<file path="src/rtl/uart_tx.sv">
`default_nettype none
// ============================================================================
// uart_tx : UART transmitter, start + 8 data (LSB first) + optional parity + stop
// Rev 1.0 : initial release
// ============================================================================
module uart_tx #(
  parameter int DATA_WIDTH = 8
) (
  input  logic                  clk,
  input  logic                  rst,
  input  logic [5:0]            prescale,
  input  logic [DATA_WIDTH-1:0] P_DATA,
  input  logic                  DATA_VALID,
  input  logic                  PAR_EN,
  input  logic                  PAR_TYP,
  output logic                  TX_OUT,
  output logic                  busy
);

  localparam int          c_BIT_CNT_W = $clog2(DATA_WIDTH);
  localparam logic [c_BIT_CNT_W-1:0] c_LAST_BIT = c_BIT_CNT_W'(DATA_WIDTH - 1);

  typedef enum logic [2:0] {
    S_IDLE   = 3'd0,
    S_START  = 3'd1,
    S_DATA   = 3'd2,
    S_PARITY = 3'd3,
    S_STOP   = 3'd4
  } state_t;

  state_t                  r_state,     w_state_next;
  logic [5:0]              r_edge_cnt,  w_edge_next;
  logic [c_BIT_CNT_W-1:0]  r_bit_cnt,   w_bit_next;
  logic [DATA_WIDTH-1:0]   r_data,      w_data_next;
  logic                    r_par_en,    w_par_en_next;
  logic                    r_par_typ,   w_par_typ_next;
  logic [5:0]              r_prescale,  w_prescale_next;
  logic                    r_tx,        w_tx_next;
  logic                    r_busy,      w_busy_next;

  logic [5:0]              w_last_edge;
  logic                    w_bit_end;

  // Modulo-64 wrap makes prescale 0 behave as a 64-cycle bit.
  assign w_last_edge = r_prescale - 6'd1;
  assign w_bit_end   = (r_edge_cnt == w_last_edge);

  always_ff @(posedge clk) begin
    if (!rst) begin
      r_state    <= S_IDLE;
      r_edge_cnt <= '0;
      r_bit_cnt  <= '0;
      r_data     <= '0;
      r_par_en   <= 1'b0;
      r_par_typ  <= 1'b0;
      r_prescale <= '0;
      r_tx       <= 1'b1;
      r_busy     <= 1'b0;
    end else begin
      r_state    <= w_state_next;
      r_edge_cnt <= w_edge_next;
      r_bit_cnt  <= w_bit_next;
      r_data     <= w_data_next;
      r_par_en   <= w_par_en_next;
      r_par_typ  <= w_par_typ_next;
      r_prescale <= w_prescale_next;
      r_tx       <= w_tx_next;
      r_busy     <= w_busy_next;
    end
  end

  always_comb begin
    w_state_next    = r_state;
    w_edge_next     = r_edge_cnt;
    w_bit_next      = r_bit_cnt;
    w_data_next     = r_data;
    w_par_en_next   = r_par_en;
    w_par_typ_next  = r_par_typ;
    w_prescale_next = r_prescale;
    w_tx_next       = 1'b1;
    w_busy_next     = 1'b0;

    unique case (r_state)
      S_IDLE: begin
        w_edge_next = '0;
        w_bit_next  = '0;
        if (DATA_VALID) begin
          w_data_next     = P_DATA;
          w_par_en_next   = PAR_EN;
          w_par_typ_next  = PAR_TYP;
          w_prescale_next = prescale;
          w_state_next    = S_START;
        end
      end
      S_START: begin
        if (w_bit_end) begin
          w_edge_next  = '0;
          w_state_next = S_DATA;
        end else begin
          w_edge_next = r_edge_cnt + 6'd1;
        end
      end
      S_DATA: begin
        if (w_bit_end) begin
          w_edge_next = '0;
          if (r_bit_cnt == c_LAST_BIT) begin
            w_bit_next   = '0;
            w_state_next = r_par_en ? S_PARITY : S_STOP;
          end else begin
            w_bit_next = r_bit_cnt + 1'b1;
          end
        end else begin
          w_edge_next = r_edge_cnt + 6'd1;
        end
      end
      S_PARITY: begin
        if (w_bit_end) begin
          w_edge_next  = '0;
          w_state_next = S_STOP;
        end else begin
          w_edge_next = r_edge_cnt + 6'd1;
        end
      end
      S_STOP: begin
        if (w_bit_end) begin
          w_edge_next  = '0;
          w_state_next = S_IDLE;
        end else begin
          w_edge_next = r_edge_cnt + 6'd1;
        end
      end
      default: begin
        w_state_next = S_IDLE;
        w_edge_next  = '0;
        w_bit_next   = '0;
      end
    endcase

    // Outputs are decoded from the upcoming state so the registers line up with it.
    unique case (w_state_next)
      S_START:  w_tx_next = 1'b0;
      S_DATA:   w_tx_next = w_data_next[w_bit_next];
      S_PARITY: w_tx_next = (^w_data_next) ^ w_par_typ_next;
      default:  w_tx_next = 1'b1;
    endcase
    w_busy_next = (w_state_next != S_IDLE);
  end

  assign TX_OUT = r_tx;
  assign busy   = r_busy;

endmodule
`default_nettype wire

</file>
<file path="config.mk">
export PLATFORM = asap7
export DESIGN_NAME = uart_tx
export DESIGN_NICKNAME = d
export VERILOG_FILES = /design/src/rtl/uart_tx.sv
export SDC_FILE = /design/constraint.sdc
export NUM_CORES = 1
export LEC_CHECK = 0
export BUFFER_PORTS_ARGS = -buffer_cell BUFx2_ASAP7_75t_R
export CORE_ASPECT_RATIO = 0.9
export CORE_MARGIN = 2
export CORE_UTILIZATION = 45
export CORNER = BC
export CTS_CLUSTER_SIZE = 40
export DETAILED_ROUTE_END_ITERATION = 10
export PLACE_DENSITY = 0.69
export SYNTH_ARGS = -nofsm -noshare
export SYNTH_HDL_FRONTEND = slang
export SYNTH_SLANG_ARGS = --single-unit
</file>
<file path="constraint.sdc">
# times in ps, capacitances in fF
create_clock -name clk -period 450 [get_ports clk]
set_input_delay 0 -clock clk [delete_from_list [all_inputs] [get_ports clk]]
set_output_delay 0 -clock clk [all_outputs]
set_load 0.5 [all_outputs]
</file>
# [Word-level counts from Yosys, hierarchy flattened]
# Index checks and enable logic that the tools add are counted.
# W data, S select, Z words.
[totals] input_bits=19 reg_bits=30 out_inout_bits=2 wordCells=50
[classes] eq_ne=9 bitwise=3 reduce_logical=7 n_lt_le_gt_ge=1 n_mux=18 n_addsub=3
[op_table] cell="$mux W3" n=9
[op_table] cell="$mux W8" n=2
[op_table] cell="$pmux W3 S5" n=1
[op_table] cell="$eq A3 B2 Y1 const B" n=4
[op_table] cell="$reduce_xor A8 Y1" n=1
[op_table] cell="$add A6 B1 Y6 const B" n=1
[op_table] cell="$eq A3 B1 Y1 const B" n=2
[op_table] cell="$eq A3 B3 Y1 const B" n=2
[op_table] cell="$eq A6 B6 Y1" n=1
[op_table] cell="$pmux W3 S2" n=1
[op_table] cell="$reduce_or A3 Y1" n=2
[op_table] cell="$sub A6 B1 Y6 const B" n=1
[op_table] cell="$lt A3 B4 Y1 const B" n=1
[op_table] cell="$reduce_or A4 Y1" n=1
[op_table] cell="$add A3 B1 Y3 const B" n=1
[op_table] cell="$bmux W1 S3" n=1
[op_table] cell="$logic_not A3 Y1" n=1
[op_table] cell="$mux W1" n=3
[op_table] cell="$pmux W1 S3" n=1
[op_table] cell="$reduce_bool A3 Y1" n=1
[op_table] cell="$not A1 Y1" n=2
[op_table] cell="$reduce_and A2 Y1" n=1
[op_table] cell="$xor A1 B1 Y1" n=1

# [Depth between registers and ports, before layout]
# Gate-level depths: netlist of run 1.
[depth] ltp_word=7 depth_mapped=10 depth_no_buf=9

# [Worst setup path before layout of run 1]
# No wires, ideal clock.
[synth_path] path_type="register to register" start="register r_prescale[0]" end="register r_tx, in the netlist TX_OUT" period_less_slack_ps=278.1 t_arrival_ps=263.1 setup_ps=15.0 path_slack_ps=171.9 n_path_buf=1 required_time_ps=435.0 stages_incl_launch_ff=11 cell_sequence="DFFHQNx1 > AND4x1 > XNOR2x2 > OA211x2 > BUFx6f > OR5x1 > OAI21x1 > AO221x1 > AND4x1 > OR4x1 > OA21x2"
[synth_between] elab_chain_cells=7 word_cells_on_any_way=15 cone_classes="1 x add/sub; 4 x eq/ne; 10 x mux"
[synth_rtl] element="start: declaration" line="37" source="logic [5:0] r_prescale, w_prescale_next;"
[synth_rtl] element="start signal: assignment" line="66" source="r_prescale <= w_prescale_next;"
[synth_rtl] element="$sub A6 B1 Y6 (*)" line="45" source="assign w_last_edge = r_prescale - 6'd1;"
[synth_rtl] element="$eq A6 B6 Y1 (*)" line="46" source="assign w_bit_end = (r_edge_cnt == w_last_edge);"
[synth_rtl] element="$mux W3" line="104" source="if (w_bit_end) begin"
[synth_rtl] element="$pmux W3 S2" line="83" source="unique case (r_state)"
[synth_rtl] element="$bmux W1 S3" line="142" source="S_DATA: w_tx_next = w_data_next[w_bit_next];"
[synth_rtl] element="$mux W1 (not written as such)" line="142"
[synth_rtl] element="$pmux W1 S3 (*)" line="140" source="unique case (w_state_next)"
[synth_rtl] element="end signal: assignment" line="67" source="r_tx <= w_tx_next;"
[synth_rtl] element="end: declaration" line="38" source="logic r_tx, w_tx_next;"
# Every way passes the cells marked *; elsewhere a longest branch is shown, timed or not. The select of a mux whose other input is x is not followed.
# A chain may end at the register's enable or synchronous reset.

# [Final worst setup path of run 1]
[layout_path] start="register r_state[0]" end="register r_tx, in the netlist TX_OUT"
[layout_between] elab_chain_cells=6 word_cells_on_any_way=24 cone_classes="7 x eq/ne; 13 x mux; 1 x bitwise; 3 x reduce/logical"
[layout_rtl] element="start: declaration" line="31" source="state_t r_state, w_state_next;"
[layout_rtl] element="start signal: assignment" line="60" source="r_state <= w_state_next;"
[layout_rtl] element="$eq A3 B3 Y1, or another cell as far along" line="83"
[layout_rtl] element="$reduce_or A3 Y1 (no source line)"
[layout_rtl] element="$pmux W3 S2" line="83"
[layout_rtl] element="$bmux W1 S3" line="142"
[layout_rtl] element="$mux W1 (not written as such)" line="142"
[layout_rtl] element="$pmux W1 S3 (*)" line="140"
# Marked as above.

==> impl_results.md, run 1 <==
* Die area at 139 sq um
* Fmax at 3.02 GHz
* Post-Layout Cell Count at slightly above 300
* End point of the critical path: TX_OUT
* Overall power at 0.290 mW
* Worst hold start: P_DATA[3]
* Core Region at between 50 and 60 sq um
* # setup viols final at 0
* Root Buffer: BUFx2
* Crit Path Max Fanout at 21
* # Max-Cap Violations at 0
* Fill cells at 334
* Slew HR at 58.1%
* Largest net degree at the start of global routing at 24
* Worst path buffer plus inverter count at 0
* Final HPWL DP at 362 um
* Num CTS Buffers at 5
* Worst-skew pair later-pin latency at 38 ps
* Post-CTS setup buffers at 0
* Initial core utilization at between 40% and 50%
* CP Depth at 9
* Time the worst path needs with I/O delays and setup at between 300 and 400 ps
* Period utilization at approximately three quarters
* Clock Sinks at 30
* Synth Warn # at 1
* Critical R2R Launch: r_state[0]
* Total Wirelength at 482 um
* Routed vias/inst at between 6 and 7
* Hold Crit Class: primary input to register
* Worst-path clk slew at 23 ps
* CP cell instances: AND4x1 -> NOR2x1 -> AO21x1 -> XOR2x2 -> XNOR2x2 -> XNOR2x2 -> XNOR2x2 -> AO221x1 -> OA21x2
* Vias at slightly below 2,000
* Routed Antenna Nets at 0
* # hold bufs at CTS at 27
* Fin Setup TNS at 0 ps
* Port Buffers at 20
* Syn_nets at between 200 and 250
* IO Pins at 21
* CP Data Required Time at ~480 ps
* Most used cell, CP: XNOR2x2
* Syn Std Cell Area at roughly 27 sq um
* Total gr overflow at 0
* First-pass GRT wire length at approximately 800 um
* Endpoint class of the critical path: register
* Gp weighted congestion at between 0.5 and 0.6
* Initial DRT Pass Iterations at 3
* # rows at 26
* Mapped Avg Cell Area at between 0.1 and 0.15 sq um
* Crit-path slowest cell: AND4x1
* DIE WIDTH at about 12 um
* CTS tree: done
* Max-slew violation count at 0
* Largest delay share family, worst path: simple AND/OR/NAND/NOR gates
* Placed cells at 276
* Synth Register Bits at 30
* Vias in the first global route at approximately 1,800
* Ant. Diodes at 0
* Cts repair resizes at 0
* Multi-input logic area at roughly 17 sq um
* # H-tree levels at 2
* Mean routed wirelength per cell at approximately 1.5 um
* RSZ-0062 raised after global routing: no
* Crit path DAT at between 300 and 400 ps
* Register area share after synthesis at a little under a third
* Netlist cell types at 29
* Clock tree buffer depth at 2
* Worst reg-to-reg path cell count at 9
* Fin. Hold Viols at 0
* PD cells at ~8900 nW/um^2
* Gr usage total at under 10%
* Setup crit start: r_state[0]
* Layout area overhead at 18.9%
* Nets@finish at approximately 280
* Cells after Synth at approximately 220
* Drt drc at 0
* Reg2Reg Setup Slack at approximately 120 ps
* FF-to-FF End: TX_OUT
* Worst-margin pin slew at approximately 130 ps
* Maximum vdd drop at ~0.0024 V
* Reg area at approximately 8.7 sq um
* Layout cell share with drive strength beyond 1 at between 40% and 50%
* Setup crit start kind: register
* Kind of critical path: register to register
* Final Skew at ~3.5 ps
* Leak at approximately 21 nW
* Die Span Y at about 11 um
* Fin area at about 33 sq um
* CP peak stage delay at slightly below 80 ps
* Status: completed
* DR iter-0 viols at 58
* Placement Cell Area at a little under 30 sq um
-- tightest hold or removal path, delay by kind of cell --
kind / cells / cell delay (ps)
simple gates: 1 / 14
buf+inv: 2 / 22
compound gates: 1 / 16
-- registers in the layout (all words and copies together), names as in the netlist --
name and flops:
r_prescale 6, r_data 8, r_par_en 1, TX_OUT 1, r_edge_cnt 6, r_bit_cnt 3, r_par_typ 1, r_state 3
busy 1
-- worst min path at each step --
stage                    end  slack, ps  depth (start not counted)
2_1_floorplan     r_state[2]          4                          1
3_3_place_gp   r_prescale[0]         22                          2
3_5_place_dp   r_prescale[0]         23                          2
4_1_cts            r_data[3]        0.8                          4
5_1_grt            r_data[3]          1                          4
6_report           r_data[3]          2                          4
-- placed cells by master, fill, tap and decap left out, types with 4 or more instances in the layout --
cell type	synthesis	routed
AND2x2	19	19
AND3x1	6	6
AND4x1	7	7
AO21x1	10	10
AO221x1	4	4
AOI21x1	4	4
BUFx2	7	52
DFFHQNx1	30	30
INVx1	15	15
NAND2x1	24	24
NOR2x1	14	14
OA211x2	9	9
OR2x2	9	9
OR3x1	10	10
OR4x1	6	6
OR5x1	4	4
XNOR2x2	9	9
XOR2x2	7	7
-- cell type report --
cell class                      count  share of cell area (%)
Multi-Input combinational cell    159                    52.4
Sequential cell                    30                    26.8
Timing Repair Buffer               47                    10.5
Tap cell                           52                    4.65
Clock buffer                        8                    3.53
Inverter                           15                    2.01
-- synthesized netlist by cell type --
cell type,instances,share of area [%]
NOR3x1,3,1.8
XOR2x2,7,4.1
AOI21x1,4,1.7
OR3x1,10,3.2
OAI21x1,2,0.85
AND4x1,7,2.6
AO21x1,10,3.2
AO221x1,4,2.1
AND2x2,19,6.1
NAND2x1,24,7.7
OR2x2,9,2.9
INVx1,15,2.4
OR4x1,6,2.2
AND3x1,6,1.9
OA211x2,9,3.8
AO32x1,2,0.85
BUFx6f,1,0.53
DFFHQNx1,30,32
AOI221x1,1,0.74
BUFx2,7,1.9
OA21x2,3,1.1
NOR2x1,14,4.5
XNOR2x1,2,1.3
XNOR2x2,9,5.3
AO211x2,1,0.85
OR5x1,4,1.7
BUFx3,3,0.96
OA31x2,1,0.80
NAND3x1,2,1.2
-- report_power, final --
| group | total [mW] | leakage [nW] | switching (mW) | internal (mW) |
|---|---|---|---|---|
| sequential | 0.113 | 4.86 | 0.00619 | 0.107 |
| combinational | 0.0738 | 14.9 | 0.0314 | 0.0424 |
| clock | 0.103 | 0.989 | 0.0382 | 0.0646 |
-- per-stage QoR --
step | hold slack, ps | utilization (%) | setup slack [ps]
final | 1.55 | 56.9 | 119
after global routing | 1.35 | 56.9 | 112
after CTS | 0.807 | 56.9 | 126
after detailed placement | 22.6 | 51.5 | 122
after global placement | 22.4 | 51.5 | 126
after floorplan | 3.63 | - | 172
-- per-layer routing --
layer,vias to the layer above,wire (um),track usage [%]
M1,821,-,-
M2,1050,217,10.1
M3,69,203,7.29
M4,16,36,1.64
M5,0,25,2.00
M6,0,0,0
M7,-,0,0
-- cells by family (layout without fill, tap and decap cells) --
family | count (synthesis) | count (layout) | share of synthesized area, %
simple gates | 104 | 104 | 35.6
compound gates | 37 | 37 | 16.1
flops | 30 | 30 | 31.9
buf+inv | 26 | 70 | 5.74
xor+xnor | 18 | 18 | 10.6
Note: power is estimated with default switching activity, not from simulation.
==> inputs of run 2 (changes only) <==
ABC_AREA = 1   (was unset)
PLACE_DENSITY = 0.71   (was 0.69)
clock period = 290 ps   (was 450 ps; I/O delays follow)
==> run 2 against run 1 <==
  * Cell area increased by 8.5%
  * Power grew 68%
  * Synthesized cell count increased by 14%
  * Clock skew down 0.54 ps
  * Worst setup slack lost 97 ps
  * Maximum frequency up 24%
  * Area after synthesis rose by 8.2%
  * Wire length is 0.62% lower
  * Global-route usage hardly changed
  * Sequential share of layout area fell by 2.1 points
  * Register-to-register slack got worse by 97 ps
  * Largest cell class unchanged
  * Largest power group is now combinational cells
==> impl_results.md, run 2 <==
* DR iter-0 viols at 48
* Cell taking the most area after synthesis: DFFHQNx1
* Port Buffers at 20
* Kind of critical path: register to register
* CTS tree: done
* Clock Sinks at 30
* Simple-gate share of the synthesized area at about a third
* Post-layout util at a little under three fifths
* DIE WIDTH at 12.6 um
* Multi-input logic area at 18.5 sq um
* Slew HR at 72.7%
* Post-CTS setup buffers at 0
* Most frequent cells in the layout: 60 x BUFx2, 37 x NOR2x1, 32 x INVx1, 30 x DFFHQNx1, 21 x NAND2x1
* Worst-path clk slew at about 23 ps
* Async SR Flop Fraction at 0%
* PD cells at about 14,000 nW/um^2
* Comb power frac at between 30% and 40%
* Worst reg-to-reg path cell count at 13
* Mean routed wirelength per cell at about 1.3 um
* Mapped Avg Cell Area at ~0.12 sq um
* Post-synth top cells: 37 x NOR2x1, 32 x INVx1, 30 x DFFHQNx1
* CP Data Required Time at ~320 ps
* # setup viols final at 0
* Gr usage total at under 10%
* Time the worst path needs with I/O delays and setup at between 200 and 300 ps
* Xor/xnor share of the synthesized area at under 10%
* Leak at between 20 and 25 nW
* Sequential group share of total power at 37.8%
* Largest net degree at the start of global routing at 15
* Gp weighted congestion at 0.527
* Layout area overhead at 19.1%
* DR WL M3 at about 220 um
* Largest register FFs at 8
* Final HPWL DP at about 370 um
* Worst hold start: rst
* Adder-cell share of the synthesized area at 0%
* Layout cell share with drive strength beyond 1 at 42.5%
* Net Sw Frac at between 30 and 40%
* Endpoint class of the critical path: register
* Max-slew violation count at 0
* Wl on M2 at 209 um
* Worst-margin pin slew at between 80 and 90 ps
* Fin. Hold Viols at 0
* Hold Path Sink: r_bit_cnt[1]
* Pint at about 0.33 mW
* Num CTS Buffers at 5
* Clock tree buffer depth at 2
* Ys flop type: DFFHQNx1
* Most numerous cell in the Yosys netlist: NOR2x1
* IO Pins at 21
* Synth Register Bits at 30
* Yosys top cell area share at between 20% and 30%
* Vias at just over 2,000
* Total Wirelength at roughly 480 um
* Period utilization at roughly 90%
* Placed cells at 313
* RSZ-0062 raised after global routing: no
* Critical R2R Launch: r_prescale[1]
* Vias in the first global route at about 2,000
* Final Skew at a little under 3 ps
* Commonest non-fill, non-tap cell in the layout: BUFx2
* Worst Hold Depth at 3
* # H-tree levels at 2
* Ant. Diodes at 0
* Synth top area cells: DFFHQNx1 29%, NOR2x1 11%, NAND2x1 6.2%, XOR2x2 5.9%, OA21x2 5.5%
* Register area share after synthesis at 29.5%
* Core Region at ~62 sq um
* Nets@finish at around 320
* Main combinational cell family by area after synthesis: simple AND/OR/NAND/NOR gates
* FF-to-FF End: TX_OUT
* Largest registers: r_data: 8 flops, r_edge_cnt: 6 flops, r_prescale: 6 flops
* Worst-skew pair later-pin latency at 38 ps
* Crit path DAT at 297 ps
* Hold Crit Class: primary input to register
* Initial core utilization at about 48%
* Die area at around 150 sq um
* Top Layer Used: M5
* Reg2Reg Setup Slack at ~23 ps
* Net Switching at ~0.16 mW
* # rows at 27
* WL M4 at about 33 um
* Maximum vdd drop at around 0.0028 V
* Fmax at 3.74 GHz
* Syn Std Cell Area at around 30 sq um
* Post-Layout Cell Count at between 300 and 400
* Crit Path Max Fanout at 7
* Fin Setup TNS at 0 ps
* First-pass GRT wire length at between 800 and 900 um
* Drt drc at 0
* Setup crit start kind: register
* Die Span Y at 11.7 um
* Routed vias/inst at approximately 5.7
* Syn_nets at around 260
* Netlist cell types at 26
* Hold Slack at about 1.7 ps
* Clock group share of total power at between 20% and 30%
* Reg area at approximately 9 sq um
* Routed Antenna Nets at 0
* Initial DRT Pass Iterations at 3
* Total gr overflow at 0
* Fill cells at ~330
* # Max-Cap Violations at 0
* Status: completed
* Synth Warn # at 1
* Root Buffer: BUFx2
* Cells after Synth at approximately 250
* Compound-cell area share of the yosys netlist at 21.2%
* Largest reg by FF count: r_data
-- run 2: cell types whose count changed after synthesis, sizes merged, moves of 8 or more --
cell	delta
NOR2	+29
INV	+20
OA21	+13
OAI21	+12
OR3	-9
AND2	-8
OR2	-8
-- run 2: logic make-up after synthesis --
kind of cell / after synthesis
buf+inv: 43
simple gates: 97
xor+xnor: 17
flops: 30
compound gates: 58
-- run 2: cell type report --
cell class / count / share of cell area (%)
Multi-Input combinational cell: 172 / 52.4
Sequential cell: 30 / 24.8
Timing Repair Buffer: 56 / 11.6
Inverter: 35 / 4.50
Tap cell: 54 / 4.46
Clock buffer: 8 / 2.23
-- run 2: through the flow --
step | power, mW | setup slack (ps) | area, sq um
after floorplan | 0.353 | 36.0 | 29.7
after detailed placement | 0.366 | 21.7 | 32.1
after CTS | 0.489 | 22.9 | 35.3
after global placement | 0.365 | 24.2 | 32.1
final | 0.486 | 22.6 | 35.3
after global routing | 0.501 | 10.7 | 35.3
-- run 2: per-layer routing --
layer / vias to the layer above / global-route usage, %
M1: 876 / -
M2: 1073 / 9.68
M3: 61 / 8.06
M4: 17 / 1.61
M5: 0 / 1.58
M6: 0 / 0
M7: - / 0
-- run 2: power groups by stage --
stage	Combinational, mW	Clock [mW]	Sequential, mW
6_report	0.188	0.115	0.184
5_1_grt	0.196	0.120	0.185
4_1_cts	0.188	0.116	0.184
3_5_place_dp	0.176	0	0.190
3_3_place_gp	0.175	0	0.190
2_1_floorplan	0.166	0	0.186
-- run 2: critical path, stage by stage (launching register included) --
cell      delay (ps)
DFFHQNx1          63
NAND2x2           23
NOR2x2            15
AOI21x1           18
NAND2x1           14
INVx2             10
NOR2x2            11
NAND2x2           17
OAI21x1           10
OAI21x1           25
NAND2x1           12
NAND3x1           17
AOI21x1           11
OAI21x1           10
-- run 2: worst max path at each step --
stage | start | depth (start not counted) | slack, ps | to
4_1_cts | r_prescale[1] | 13 | 23 | TX_OUT
3_3_place_gp | r_prescale[1] | 13 | 24 | TX_OUT
3_5_place_dp | r_prescale[1] | 13 | 22 | TX_OUT
5_1_grt | r_prescale[1] | 13 | 11 | TX_OUT
2_1_floorplan | r_state[0] | 12 | 36 | TX_OUT
6_report | r_prescale[1] | 13 | 23 | TX_OUT
-- run 2: what timing repair did --
action                                  CTS  global route
endpoints found under the hold margin    20             0
hold buffers                             34             0
endpoints found under the setup margin    0             0
resized for setup                         0             0
==> inputs of run 3 (changes only) <==
PLACE_DENSITY = 0.69   (was 0.71)
clock period = 280 ps   (was 290 ps; I/O delays follow)
==> run 3 against run 2 <==
  * Core utilization about the same
  * Critical path type unchanged
  * Hold slack better by 0.087 ps
  * Critical endpoint unchanged
  * Global-route usage down 0.096 points
  * Cell count rose by 0.56%
  * Cell area about the same
  * Non-clock buffer count is 2 higher
  * Sequential share of layout area about the same
  * Register-to-register slack lost 7 ps
==> impl_results.md, run 3 (synthesized netlist as in run 2, its figures left out) <==
* Status: completed
* Layout area overhead at 19.2%
* Endpoint class of the critical path: register
* Total Wirelength at 484 um
* Post-Layout Cell Count at between 300 and 400
* Most frequent cells in the layout: 59 x BUFx2, 37 x NOR2x1, 32 x INVx1, 30 x DFFHQNx1, 21 x NAND2x1
* Final Skew at between 3 and 4 ps
* Max-slew violation count at 0
* # rows at 27
* Core Region at about 62 sq um
* Slew HR at approximately 73%
* First-pass GRT wire length at ~830 um
* PD cells at 13,700 nW/um^2
* Post-layout util at about 57%
* Hold Crit Class: primary input to register
* Worst-path clk slew at around 24 ps
* DIE WIDTH at about 13 um
* IO Pins at 21
* Overall power at between 0.4 and 0.5 mW
* Crit Path Max Fanout at 7
* Total gr overflow at 0
* Fmax at between 3 and 4 GHz
* Post-CTS setup buffers at 0
* Initial DRT Pass Iterations at 2
* Commonest non-fill, non-tap cell in the layout: BUFx2
* Layout cell share with drive strength beyond 1 at between 40 and 50%
* Routed Antenna Nets at 0
* Routed vias/inst at about 5.6
* Die area at 147 sq um
* Period utilization at 94.6%
* Time the worst path needs with I/O delays and setup at between 200 and 300 ps
* Largest register FFs at 8
* Drt drc at 0
* Fin Setup TNS at 0 ps
* Mean routed wirelength per cell at between 1 and 1.5 um
* Crit path DAT at 294 ps
* Clock Sinks at 30
* Maximum vdd drop at roughly 0.0029 V
* # Max-Cap Violations at 0
* Vias at approximately 2,000
* Gr usage total at under 10%
* Placed cells at between 300 and 400
* Nets@finish at 321
* Initial core utilization at 48.0%
* Hold Slack at ~1.8 ps
* Die Span Y at ~12 um
* Placement Cell Area at 32.3 sq um
* Port Buffers at 20
* Final HPWL DP at about 380 um
* RSZ-0062 raised after global routing: no
* DR iter-0 viols at 10
* # setup viols final at 0
* Ant. Diodes at 0
* Cts repair resizes at 0
* Worst Setup Slack post-DPL at between 15 and 20 ps
* Fin. Hold Viols at 0
* Clock tree buffer depth at 2
* Largest reg by FF count: r_data
* CTS tree: done
* Worst-skew pair later-pin latency at 38 ps
* Kind of critical path: register to register
* Worst setup margin at ~15 ps
* Worst-margin pin slew at around 90 ps
* # H-tree levels at 2
* Leak at between 20 and 25 nW
* Gp weighted congestion at between 0.5 and 0.6
* Fill cells at about 340
* # hold bufs at CTS at 34
* Root Buffer: BUFx2
* CP Data Required Time at 309 ps
* Fin area at 35.4 sq um
* Num CTS Buffers at 5
* Vias in the first global route at between 1,500 and 2,000
* Largest net degree at the start of global routing at 16
* Setup crit start kind: register
* Largest registers: r_data: 8 flops, r_edge_cnt: 6 flops, r_prescale: 6 flops
-- run 3: path summary, 6_finish.rpt --
path | from | slack (ps) | cells past startpoint | end
setup / recovery | r_prescale[1] | 15 | 13 | TX_OUT
hold / removal | P_DATA[5] | 2 | 5 | r_data[5]
setup reg to reg | r_prescale[1] | 15 | 13 | TX_OUT
hold reg to reg | r_data[6] | 48 | 2 | r_data[6]
-- run 3: layout make-up --
class	count	area, sq um	area share (%)
inverter	35	1.59	4.49
sequential	30	8.75	24.7
clock inverter	2	0.146	0.412
clock buffer	6	0.481	1.36
timing repair buffer	58	4.29	12.1
tap	54	1.57	4.45
multi-input combinational	172	18.5	52.4
-- run 3: routing by layer --
metal  up-vias  wire length [um]  track usage, %
M1         881                 -               -
M2        1059               217            9.35
M3          53               217            8.06
M4          16                26            1.27
M5           0                22            1.78
M6           0                 0               0
M7           -                 0               0
-- run 3: worst max-delay path: stages, from the launching register on --
cell      delay [ps]
DFFHQNx1          63
NAND2x2           23
NOR2x2            14
AOI21x1           17
NAND2x1           14
INVx2             10
NOR2x2            11
NAND2x2           17
OAI21x1           10
OAI21x1           25
NAND2x1           12
NAND3x1           16
AOI21x1           11
OAI21x1           10
-- run 3: where the power goes --
group,switching (mW),total [mW],internal (mW)
Combinational,0.0967,0.196,0.0997
Sequential,0.0114,0.190,0.179
Clock,0.0615,0.0979,0.0364
Total,0.170,0.484,0.315
